<file path="config.mk">
export PLATFORM = asap7
export DESIGN_NAME = parity_check_rx
export DESIGN_NICKNAME = d
export VERILOG_FILES = /design/src/rtl/parity_pkg.sv /design/src/rtl/parity_calc.sv /design/src/rtl/parity_check_rx.sv
export SDC_FILE = /design/constraint.sdc
export NUM_CORES = 1
export LEC_CHECK = 0
export ABC_AREA = 1
export BUFFER_PORTS_ARGS = -buffer_cell BUFx4_ASAP7_75t_R
export CAP_MARGIN = 10
export CORE_ASPECT_RATIO = 0.75
export CORE_MARGIN = 1.2
export CORE_UTILIZATION = 35
export CORNER = TC
export DETAILED_ROUTE_END_ITERATION = 7
export GPL_TIMING_DRIVEN = 0
export HOLD_SLACK_MARGIN = 5.0
export PLACE_DENSITY = 0.64
export SLEW_MARGIN = 5
export SYNTH_ARGS = -nofsm -noshare
export SYNTH_HDL_FRONTEND = slang
export SYNTH_SLANG_ARGS = --single-unit
</file>
<file path="constraint.sdc">
# times in ps, capacitances in fF
create_clock -name clk -period 410 [get_ports clk]
set_input_delay 61.5 -clock clk [delete_from_list [all_inputs] [get_ports clk]]
set_output_delay 61.5 -clock clk [all_outputs]
set_load 2 [all_outputs]
</file>
<file path="src/rtl/parity_pkg.sv">
// Shared definitions for the parity generator / checker path.
// Holds the receiver FSM state type, the serial line levels and the
// reference parity function used by parity_calc on both sides.
package parity_pkg;

  // Receiver frame states
  typedef enum logic [1:0] {
    IDLE   = 2'd0,
    DATA   = 2'd1,
    PARITY = 2'd2,
    STOP   = 2'd3
  } state_t;

  // Serial line level while idle and the level of a good stop bit
  localparam logic IDLE_LEVEL = 1'b1;
  localparam logic STOP_LEVEL = 1'b1;

  // Widest data word the parity function accepts
  localparam int MAX_DATA_W = 16;

  // Parity bit for a data word: XOR of all bits, inverted for odd parity.
  // Narrower words are zero-extended by the caller, which leaves the XOR unchanged.
  function automatic logic parity_of(input logic [MAX_DATA_W-1:0] data,
                                     input logic                  odd);
    return (^data) ^ odd;
  endfunction

endpackage

</file>
<file path="src/rtl/parity_calc.sv">
// Combinational parity of a WIDTH-bit word with an odd-parity select.
// Used by the generator and by the checker so both agree on one definition.
module parity_calc
  import parity_pkg::*;
#(
  parameter int WIDTH = 4
) (
  input  logic [WIDTH-1:0] data_i,
  input  logic             odd_i,
  output logic             par_o
);

  assign par_o = parity_of(MAX_DATA_W'(data_i), odd_i);

endmodule

</file>
<file path="src/rtl/parity_check_rx.sv">
// Serial receiver / checker for parity-protected frames:
// start bit (0), DATA_W data bits MSB first, parity bit, stop bit (1).
// Reports the received word together with parity and framing errors.
// Optional build macro PARITY_ERR_CNT_EN adds a saturating 8-bit error
// counter (err_cnt) with a synchronous clear input (err_cnt_clr).
module parity_check_rx
  import parity_pkg::*;
#(
  parameter int DATA_W     = 4,
  parameter bit ODD_PARITY = 1'b0
) (
  input  logic              clk,
  input  logic              rst_n,
  input  logic              bit_en,
  input  logic              sin,
  output logic [DATA_W-1:0] data_out,
  output logic              frame_valid,
  output logic              parity_err,
  output logic              frame_err,
  output logic              busy
`ifdef PARITY_ERR_CNT_EN
  ,
  input  logic              err_cnt_clr,
  output logic [7:0]        err_cnt
`endif
);

  localparam int CNT_W = $clog2(DATA_W + 1);

  state_t              state_q, state_d;
  logic [DATA_W-1:0]   shift_q, shift_d;
  logic [DATA_W-1:0]   data_q, data_d;
  logic [CNT_W-1:0]    cnt_q, cnt_d;
  logic                run_par_q, run_par_d;
  logic                mismatch_q, mismatch_d;
  logic                frame_valid_q, frame_valid_d;
  logic                parity_err_q, parity_err_d;
  logic                frame_err_q, frame_err_d;
  logic                busy_q, busy_d;
  logic                step_par_s;

  // One serial parity step: running parity XOR the incoming data bit
  parity_calc #(.WIDTH(2)) u_step_par (
    .data_i ({run_par_q, sin}),
    .odd_i  (1'b0),
    .par_o  (step_par_s)
  );

  // Next-state and next-output logic; everything advances only on bit_en
  always_comb begin
    state_d       = state_q;
    shift_d       = shift_q;
    data_d        = data_q;
    cnt_d         = cnt_q;
    run_par_d     = run_par_q;
    mismatch_d    = mismatch_q;
    frame_valid_d = 1'b0;
    parity_err_d  = parity_err_q;
    frame_err_d   = frame_err_q;
    if (bit_en) begin
      case (state_q)
        IDLE: begin
          if (sin != IDLE_LEVEL) begin
            state_d   = DATA;
            cnt_d     = '0;
            run_par_d = ODD_PARITY;
          end else begin
            state_d = IDLE;
          end
        end
        DATA: begin
          // Left shift; the truncation drops the oldest bit beyond DATA_W
          shift_d   = DATA_W'({shift_q, sin});
          run_par_d = step_par_s;
          cnt_d     = cnt_q + CNT_W'(1);
          if (cnt_q == CNT_W'(DATA_W - 1)) begin
            state_d = PARITY;
          end else begin
            state_d = DATA;
          end
        end
        PARITY: begin
          mismatch_d = sin ^ run_par_q;
          state_d    = STOP;
        end
        STOP: begin
          // A bad stop bit still reports the word and its parity result
          data_d        = shift_q;
          parity_err_d  = mismatch_q;
          frame_err_d   = (sin != STOP_LEVEL);
          frame_valid_d = 1'b1;
          state_d       = IDLE;
        end
        default: begin
          state_d = IDLE;
        end
      endcase
    end else begin
      state_d = state_q;
    end
    busy_d = (state_d != IDLE);
  end

  // State and registered outputs; reset aborts any frame in progress
  always_ff @(posedge clk or negedge rst_n) begin
    if (!rst_n) begin
      state_q       <= IDLE;
      shift_q       <= '0;
      data_q        <= '0;
      cnt_q         <= '0;
      run_par_q     <= 1'b0;
      mismatch_q    <= 1'b0;
      frame_valid_q <= 1'b0;
      parity_err_q  <= 1'b0;
      frame_err_q   <= 1'b0;
      busy_q        <= 1'b0;
    end else begin
      state_q       <= state_d;
      shift_q       <= shift_d;
      data_q        <= data_d;
      cnt_q         <= cnt_d;
      run_par_q     <= run_par_d;
      mismatch_q    <= mismatch_d;
      frame_valid_q <= frame_valid_d;
      parity_err_q  <= parity_err_d;
      frame_err_q   <= frame_err_d;
      busy_q        <= busy_d;
    end
  end

  assign data_out    = data_q;
  assign frame_valid = frame_valid_q;
  assign parity_err  = parity_err_q;
  assign frame_err   = frame_err_q;
  assign busy        = busy_q;

`ifdef PARITY_ERR_CNT_EN
  logic [7:0] err_cnt_q, err_cnt_d;

  // Count reported bad frames, saturating; clear has priority
  always_comb begin
    if (err_cnt_clr) begin
      err_cnt_d = 8'h00;
    end else if (frame_valid_q && (parity_err_q || frame_err_q) && (err_cnt_q != 8'hFF)) begin
      err_cnt_d = err_cnt_q + 8'h01;
    end else begin
      err_cnt_d = err_cnt_q;
    end
  end

  // Error counter register
  always_ff @(posedge clk or negedge rst_n) begin
    if (!rst_n) begin
      err_cnt_q <= 8'h00;
    end else begin
      err_cnt_q <= err_cnt_d;
    end
  end

  assign err_cnt = err_cnt_q;
`endif

endmodule

</file>
* Word level (Yosys, flattened, before mapping) *
Cells that the tools add are included.

storage, ports and cells
  bits in registers = 19
  bits of input ports = 4
  output and inout port bits = 8
  logic and storage cells = 36

operators by class
  add/sub/neg operators = 1
  eq/ne operators = 5
  multiplexer cells = 10
  bitwise logic cells = 2
  reductions and logical operators = 8

operators with widths
  operator             count
  $reduce_xor 16->1    1
  $pmux 2 s4           1
  $pmux 3 s2           1
  $reduce_and 2->1     3
  $eq 2x2->1 const B   2
  $mux 1               4
  $mux 2               2
  $reduce_bool 2->1    2
  $add 3x1->3 const B  1
  $eq 3x2->1 const B   1
  $mux 3               1
  $reduce_and 3->1     1
  $eq 2x1->1 const B   1
  $logic_not 2->1      1
  $ne 2x2->1 const B   1
  $pmux 1 s2           1
  $not 1->1            1
  $xor 1x1->1          1

* Longest topological paths before layout *
Gate-level depths: netlist (run 1).

  word-level depth = 5
  gate-level depth with buffers = 6

* By module *
A second synthesis (run 1) with hierarchy kept.

unflattened totals
  cell total of the unflattened synthesis = 100
  area, all modules = 15.134 um^2

modules (own cells, without submodules)
  module           instances  cells each  area each (um^2)  seq. area each (um^2)
  parity_check_rx  1          98          14.784            7.203
  parity_calc      1          2           0.350             0.000

* Worst setup path before layout (run 1) *
Ideal clock, no wire load.

  path kind = register -> register
  start point = reg state_q[0]
  end point = reg data_q[0], in the netlist data_out[0]
  arrival time = 176.3 ps
  slack = 206.8 ps
  cell stages (with the launch flop) = 7
  cells stage by stage = DFFASRHQNx1 -> INVx4 -> NAND2x2 -> NOR2x2 -> BUFx12f -> NAND2x2 -> OAI21x1

on the way
  longest elaborated chain between the ends = 2

ends and longest elaborated chain
  element                     line                    text
  start: declaration          parity_check_rx.sv:30   state_t state_q, state_d;
  start signal: assignment    parity_check_rx.sv:118  state_q <= state_d;
  $eq 2x2->1                  parity_check_rx.sv:61   case (state_q)
  $reduce_and 2->1 (no line)  n/a
  end signal: assignment      parity_check_rx.sv:120  data_q <= data_d;
  end: declaration            parity_check_rx.sv:32   logic [DATA_W-1:0] data_q, data_d;

Every way passes these cells.
A chain may end at the register's enable or synchronous reset.

* Final worst setup path (run 1) *
  start point = reg data_q[0], in the netlist data_out[0]
  end point = out data_out[0]

RTL lines
  element           line                   text
  end: declaration  parity_check_rx.sv:16  output logic [DATA_W-1:0] data_out,

No word-level cell between the ends.

==> results of run 1 <==
==> metrics by stage <==
stage | total power (uW) | cell area [sq um] | hold WS, ps | utilization (%) | setup WS [ps]
floorplan | 197 | 15.4 | 40.3 | - | 207
global placement | 222 | 17.7 | 56.3 | 44.2 | 195
detailed placement | 225 | 17.7 | 56.5 | 44.2 | 193
CTS | 259 | 18.1 | 13.6 | 45.3 | 190
global route | 269 | 18.1 | 11.6 | 45.3 | 183
finish | 257 | 18.1 | 13.5 | 45.3 | 191
==> report_power, final <==
group / switching, uW / internal, uW / leakage, uW
Clock: 17.9 / 17.8 / 0.000512
Combinational: 66.0 / 50.3 / 0.00785
Sequential: 20.3 / 84.5 / 0.00323
==> Yosys cell counts, drive strengths merged <==
| cell | n | area [sq um] |
|---|---|---|
| NOR2 | 10 | 0.933 |
| INV | 19 | 0.875 |
| NAND2 | 17 | 1.66 |
| XNOR2 | 1 | 0.160 |
| AOI211 | 1 | 0.175 |
| NAND3 | 2 | 0.321 |
| NOR3 | 1 | 0.160 |
| AOI21 | 7 | 0.816 |
| AND3 | 1 | 0.0875 |
| OA21 | 1 | 0.102 |
| TIEHI | 1 | 0.0437 |
| DFFASRHQN | 19 | 7.20 |
| OAI21 | 12 | 1.40 |
| BUF | 3 | 0.554 |
| AND2 | 1 | 0.0875 |
==> routing by layer <==
metal | GRT usage, % | vias up
M1 | - | 337
M3 | 6.99 | 34
M6 | 0 | 0
M4 | 1.84 | 10
M7 | 0 | -
M2 | 8.32 | 470
M5 | 1.47 | 0
==> worst paths after layout <==
check,from,cells past startpoint,end
min in group clk,sin,3,shift_q[0]$_DFFE_PN0P_
setup reg to reg,state_q[0]$_DFF_PN0_,6,data_out[0]$_DFFE_PN0P_
max in group asynchronous,rst_n,1,shift_q[2]$_DFFE_PN0P_
hold reg to reg,shift_q[2]$_DFFE_PN0P_,1,shift_q[2]$_DFFE_PN0P_
hold / removal,rst_n,1,shift_q[1]$_DFFE_PN0P_
setup / recovery,data_out[0]$_DFFE_PN0P_,2,data_out[0]
==> cell families (layout without fill, tap and decap cells) <==
kind of cell              Yosys count  count (layout)  share of synthesized area (%)
DFF                                19              19                           49.4
AOI/OAI and AO/OA                  21              21                           17.1
other                               1              19                          0.300
and+or+nand+nor                    32              32                           22.3
xor gates and xnor gates            1               1                           1.10
buffers and inverters              22              37                           9.80
==> layout make-up <==
class	count	area, sq um
fill	211	21.9
sequential	19	7.20
multi-input combinational	54	5.90
tap	40	1.17
timing repair buffer	11	1.12
inverter	19	0.875
tie	19	0.831
buffer	3	0.554
clock buffer	4	0.423
==> sequential cells by signal, summed over array words and instances, names as in the netlist <==
name,flops
shift_q,4
busy,1
run_par_q,1
data_out,4
frame_err,1
parity_err,1
state_q,2
frame_valid,1
cnt_q,3
mismatch_q,1
==> worst max-delay path, cell delays in order (launching register included) <==
cell and delay (ps):
DFFASRHQNx1 71, INVx1 13, BUFx4 26
==> results_dict.tcl, run 1 <==
set metrics [dict create \
    m4_length_microns 20 \
    timing.reg2reg.setup_slack_ps 192 \
    clk_pin_slew_ps 35 \
    min_period_ps 219 \
    synth_seq_cells 19 \
    grt_use_total_pct 3.79 \
    globalplace.congestion 0.472 \
    yosysSeqAreaShare_pct 49.4 \
    dr.max_layer_used "M5" \
    initial_utilization_pct 36.5 \
    grt_overflow 0 \
    cts_resized 0 \
    p_leak_uw 0.0116 \
    cts_setup_buffers 0 \
    final_cells 169 \
    drive_above_1_share_pct 20.2 \
    power_density_nw_per_um2 14200 \
    setup-violations-final 0 \
    cp-end-kind "output pin" \
    dr_wl_m3_microns 104 \
    clock_sinks 19 \
    arrival_ps 157 \
    drv_cap 0 \
    maxSlewViolCount 0 \
    routed_wl_microns 215 \
    cts_buffers 3 \
    fin_nets 134 \
    wl_per_cell_microns 1.27 \
    tns_ps 0 \
    clkLatencyLatePin_ps 47 \
    grt_max_degree 20 \
    yosysUniqueCellTypes 19 \
    ir_drop_mv 2.94 \
    hold_path.class "in2async" \
    via_count 851 \
    dp_hpwl_microns 168 \
    syn_area_sq_um 14.6 \
    die_y_microns 7.99 \
    fmax_ghz 4.57 \
    finalCritPeriodShare_pct 53.3 \
    antenna_cells 0 \
    place_inst 165 \
    cts_root_buf "BUFx2" \
    final_hold_viol_count 0 \
    slew_headroom_pct 77.5 \
    grt_pass1_vias 836 \
    m2_length_microns 83 \
    synth_area_per_cell_sq_um 0.152 \
    drc_errors 0 \
    drtIter0Drc 3 \
    layout_common_cells "DFFASRHQNx1 (19), TIEHIx1 (19), INVx1 (18), NAND2x1 (14), OAI21x1 (12)" \
    path_class "reg2out" \
    synth_cells 96 \
    syn2layout_area_growth_pct 24.0 \
    drtAntennaViolNets 0 \
    vias_per_cell 5.04 \
    cp-start-kind "flip-flop" \
    top_level_ports 12 \
    cts_buffer_depth 2 \
    numPortBuffers 11 \
    ys_warn_count 1 \
    first_pass_iters 3 \
    num_rows 20 \
    core_sq_um 39.9 \
    rsz0062_at_grt "no" \
    tightest_slew_ps 72.1 \
    worstPathRequired_ps 349 \
    skew_ps 3.40 \
    die_w_microns 9.85 \
    postCtsHoldBufs 0 \
    status "finished clean" \
    htreeDepth 1 \
    grt_pass1_wl_microns 380 \
    die_area_sq_um 78.7 \
    cts_tree "done" \
    cp_max_fo 2 \
]
Note: power is estimated with default switching activity, not from simulation.
==> run 2, diff against run 1 <==
==> constraint.sdc (replaced) <==
# times in ps, capacitances in fF
create_clock -name clk -period 220 [get_ports clk]
set_input_delay 33 -clock clk [delete_from_list [all_inputs] [get_ports clk]]
set_output_delay 33 -clock clk [all_outputs]
set_load 2 [all_outputs]
==> results_dict.tcl, run 2 (same netlist as run 1, synthesis figures left out) <==
set metrics [dict create \
    wl_per_cell_microns 1.26 \
    clk_pin_slew_ps 34 \
    die_y_microns 7.99 \
    cts_buffers 3 \
    setup-violations-final 0 \
    initial_utilization_pct 36.5 \
    drv_cap 0 \
    die_w_microns 9.85 \
    cts_tree "done" \
    hold_path.class "in2reg" \
    maxSlewViolCount 0 \
    antenna_cells 0 \
    min_period_ps 203 \
    cp-start-kind "flip-flop" \
    clock_sinks 19 \
    layout_common_cells "DFFASRHQNx1 (19), TIEHIx1 (19), INVx1 (18), NAND2x1 (14), OAI21x1 (12)" \
    num_rows 20 \
    final_hold_viol_count 0 \
    p_leak_uw 0.0118 \
    grt_overflow 0 \
    numPortBuffers 11 \
    fin_ws_ps 17.4 \
    power_density_nw_per_um2 26400 \
    cp_max_fo 10 \
    worstPathRequired_ps 249 \
    tns_ps 0 \
    clkLatencyLatePin_ps 47 \
    n_fill_cell 214 \
    cts_buffer_depth 2 \
    syn2layout_area_growth_pct 25.6 \
    slew_headroom_pct 73.8 \
    power.total_uw 483 \
    path_class "reg2reg" \
    dp_hpwl_microns 168 \
    rsz0062_at_grt "no" \
    die_area_sq_um 78.7 \
    tightest_slew_ps 83.8 \
    drc_errors 0 \
    grt_pass1_vias 846 \
    finalCritPeriodShare_pct 92.1 \
    skew_ps 3.66 \
    grt_use_total_pct 3.80 \
    grt_max_degree 20 \
    drtAntennaViolNets 0 \
    status "finished clean" \
    fmax_ghz 4.93 \
    via_count 865 \
    core_sq_um 39.9 \
    globalplace.congestion 0.472 \
    routed_wl_microns 217 \
    drive_above_1_share_pct 22.0 \
    drtIter0Drc 17 \
    post-place-ws_ps 2.76 \
    cts_root_buf "BUFx2" \
    fin_nets 137 \
    first_pass_iters 3 \
    ir_drop_mv 5.52 \
    arrival_ps 232 \
    hold_ws_ps 14.6 \
    cp-end-kind "flip-flop" \
    htreeDepth 1 \
    vias_per_cell 5.03 \
    top_level_ports 12 \
    grt_pass1_wl_microns 382 \
]
==> run 2: changes by cell type in the layout (fill, tap and decap cells not counted), sizes merged <==
cell	delta
BUF	+3
==> run 2: final cells by class <==
class | count | area, sq um | area share, %
Buffer | 3 | 0.554 | 3.03
Tie cell | 19 | 0.831 | 4.54
Inverter | 19 | 0.875 | 4.78
Multi-Input combinational cell | 54 | 5.90 | 32.2
Clock buffer | 4 | 0.423 | 2.31
Sequential cell | 19 | 7.20 | 39.3
Tap cell | 40 | 1.17 | 6.37
Timing Repair Buffer | 14 | 1.36 | 7.40
==> run 2: metal layers <==
layer | routed length (microns) | track usage [%] | vias to the layer above
M4 | 17 | 1.84 | 10
M1 | - | - | 343
M2 | 86 | 8.41 | 485
M6 | 0 | 0 | 0
M7 | 0 | 0 | -
M3 | 106 | 6.99 | 27
M5 | 7 | 1.47 | 0
==> run 2: where the power goes <==
part           leakage [uW]  total, uW  switching, uW  internal, uW
Clock              0.000512       66.7           33.6          33.1
Sequential          0.00323        193           35.4           157
Combinational       0.00811        223            127          96.9
Total                0.0118        483            195           287
==> run 2: path summary, 6_finish.rpt <==
path                                        start                       to  cells past startpoint  slack (ps)
setup / recovery             state_q[0]$_DFF_PN0_  data_out[0]$_DFFE_PN0P_                      6          17
hold / removal                                sin   shift_q[0]$_DFFE_PN0P_                      3          15
setup reg to reg             state_q[0]$_DFF_PN0_  data_out[0]$_DFFE_PN0P_                      6          17
hold reg to reg            shift_q[2]$_DFFE_PN0P_   shift_q[2]$_DFFE_PN0P_                      1          54
max in group asynchronous                   rst_n   shift_q[2]$_DFFE_PN0P_                      3         169
min in group asynchronous                   rst_n  data_out[0]$_DFFE_PN0P_                      3          26
==> run 2: stage by stage <==
| stage | instances | cell area (sq um) | util, % |
|---|---|---|---|
| finish | 172 | 18.3 | 45.8 |
| global route | 172 | 18.3 | 45.8 |
| CTS | 171 | 18.2 | 45.6 |
| detailed placement | 165 | 17.7 | 44.2 |
| global placement | 165 | 17.7 | 44.2 |
| floorplan | 114 | 15.4 | - |
==> run 2: what timing repair did <==
action,4_1_cts,5_1_grt
hold buffers,2,0
setup buffers,0,1
resized for setup,0,0
hold endpoints to repair,19,0
endpoints found under the setup margin,0,5
==> run 2: worst max-delay path, stage by stage (launching register included) <==
cell and delay, ps:
DFFASRHQNx1 78, INVx4 18, NAND2x2 15, NOR2x2 26, BUFx12f 28, NAND2x2 9, OAI21x1 8
==> run 3, diff against run 2 <==
--- a/config.mk
+++ b/config.mk
@@ -10,13 +10,13 @@
 export CAP_MARGIN = 10
 export CORE_ASPECT_RATIO = 0.75
 export CORE_MARGIN = 1.2
-export CORE_UTILIZATION = 35
+export CORE_UTILIZATION = 50
 export CORNER = TC
 export DETAILED_ROUTE_END_ITERATION = 7
 export GPL_TIMING_DRIVEN = 0
 export HOLD_SLACK_MARGIN = 5.0
-export PLACE_DENSITY = 0.64
-export SLEW_MARGIN = 5
+export PLACE_DENSITY_LB_ADDON = 0.12
+export SLEW_MARGIN = 15
 export SYNTH_ARGS = -nofsm -noshare
 export SYNTH_HDL_FRONTEND = slang
 export SYNTH_SLANG_ARGS = --single-unit
==> results_dict.tcl, run 3 (same netlist as run 1, synthesis figures left out) <==
set metrics [dict create \
    finalCritPeriodShare_pct 95.8 \
    tightest_slew_ps 83.1 \
    grt_pass1_vias 815 \
    drc_errors 0 \
    dr_wl_m3_microns 102 \
    timing.reg2reg.setup_slack_ps 9 \
    final_hold_viol_count 0 \
    clkLatencyLatePin_ps 45 \
    drive_above_1_share_pct 23.7 \
    setup-violations-final 0 \
    layout_common_cells "DFFASRHQNx1 (19), TIEHIx1 (19), INVx1 (18), NAND2x1 (14), OAI21x1 (12)" \
    initial_utilization_pct 54.8 \
    htreeDepth 1 \
    grt_max_degree 20 \
    internal_power_uw 279 \
    p_seq_share_pct 41.3 \
    tns_ps 0 \
    routed_wl_microns 207 \
    fmax_ghz 4.74 \
    num_rows 16 \
    cp-end-kind "flip-flop" \
    die_y_microns 7.08 \
    vias_per_cell 5.27 \
    cp-start-kind "flip-flop" \
    status "finished clean" \
    globalplace.congestion 0.491 \
    p_leak_uw 0.0122 \
    startpoint "state_q[0]$_DFF_PN0_" \
    grt_overflow 0 \
    m4_length_microns 13 \
    min_period_ps 211 \
    cts_buffer_depth 2 \
    first_pass_iters 2 \
    final_core_util_pct 68.7 \
    cts_resized 0 \
    ir_drop_mv 5.20 \
    drtAntennaViolNets 0 \
    min_from "sin" \
    hold_path.class "in2reg" \
    cp_max_fo 10 \
    syn2layout_area_growth_pct 25.3 \
    top_level_ports 12 \
    p_comb_share_pct 48.4 \
    min_to "shift_q[0]$_DFFE_PN0P_" \
    dp_hpwl_microns 160 \
    antenna_cells 0 \
    die_area_sq_um 61.1 \
    fin_nets 140 \
    drtIter0Drc 15 \
    numPortBuffers 11 \
    path_class "reg2reg" \
    final_cells 167 \
    worstPathRequired_ps 247 \
    m2_length_microns 86 \
    power_density_nw_per_um2 25900 \
    grt_pass1_wl_microns 349 \
    place_inst 157 \
    switching_share_pct 41.0 \
    reg2reg_depth 6 \
    wl_per_cell_microns 1.24 \
    hold_path_depth 3 \
    via_count 880 \
    skew_ps 3.45 \
    die_w_microns 8.64 \
    maxSlewViolCount 0 \
    p_sw_uw 194 \
    arrival_ps 237 \
    clock_sinks 19 \
    drv_cap 0 \
    cts_buffers 3 \
    cts_root_buf "BUFx2" \
    rr_startpoint "state_q[0]$_DFF_PN0_" \
    slew_headroom_pct 74.0 \
    grt_use_total_pct 4.47 \
    cts_tree "done" \
    dr.max_layer_used "M5" \
    rr_endpoint "cnt_q[2]$_DFFE_PN0P_" \
    core_sq_um 26.6 \
    clk_pin_slew_ps 31 \
    pwr-share-clk_pct 10.3 \
    rsz0062_at_grt "no" \
]
==> run 3: area by class of cell <==
cell class	count	area (sq um)
fillers	161	8.33
flip-flops and latches	19	7.20
multi-input cells	54	5.90
repair buffers	17	1.68
well taps	32	0.933
inverters	19	0.875
tie cells	19	0.831
plain buffers	3	0.554
clock buffers	4	0.292
==> run 3: worst max-delay path by stage <==
stage | endpoint | slack (ps) | cells past startpoint
floorplan | data_out[0]$_DFFE_PN0P_ | 17 | 6
global placement | data_out[0]$_DFFE_PN0P_ | 6 | 6
detailed placement | data_out[0]$_DFFE_PN0P_ | 4 | 6
CTS | data_out[0]$_DFFE_PN0P_ | 4 | 6
global route | cnt_q[2]$_DFFE_PN0P_ | 2 | 6
finish | cnt_q[2]$_DFFE_PN0P_ | 9 | 6
==> run 3: repair_timing <==
item                                    CTS  global route
setup buffers                             0             4
endpoints found under the setup margin    0             3
hold endpoints to repair                 19             0
hold buffers                              2             0
==> run 3: power by group through the flow <==
| stage | Clock, uW | Sequential (uW) | Combinational (uW) |
|---|---|---|---|
| floorplan | 0 | 195 | 171 |
| global placement | 0 | 198 | 216 |
| detailed placement | 0 | 200 | 218 |
| CTS | 49.8 | 197 | 219 |
| global route | 52.3 | 199 | 242 |
| finish | 48.7 | 196 | 229 |
==> run 3: critical path: stages, from the launching register on <==
cell	delay [ps]
DFFASRHQNx1	87
INVx4	20
NAND2x2	13
NOR2x1	18
BUFx6f	28
OAI21x1	15
OAI21x1	10
==> run 3: through the flow <==
step	setup WS (ps)	power, uW	instance area [sq um]	hold WS, ps
global placement	5.66	414	17.4	42.8
global route	2.30	493	18.3	15.0
CTS	4.33	465	17.9	15.2
detailed placement	3.79	418	17.4	42.9
finish	9.14	473	18.3	16.2
floorplan	16.8	366	15.4	11.8
==> run 3: layer usage <==
metal	track usage [%]	vias up
M1	-	349
M2	10.0	495
M3	8.65	30
M4	2.24	6
M5	0.927	0
M6	0	0
M7	0	-
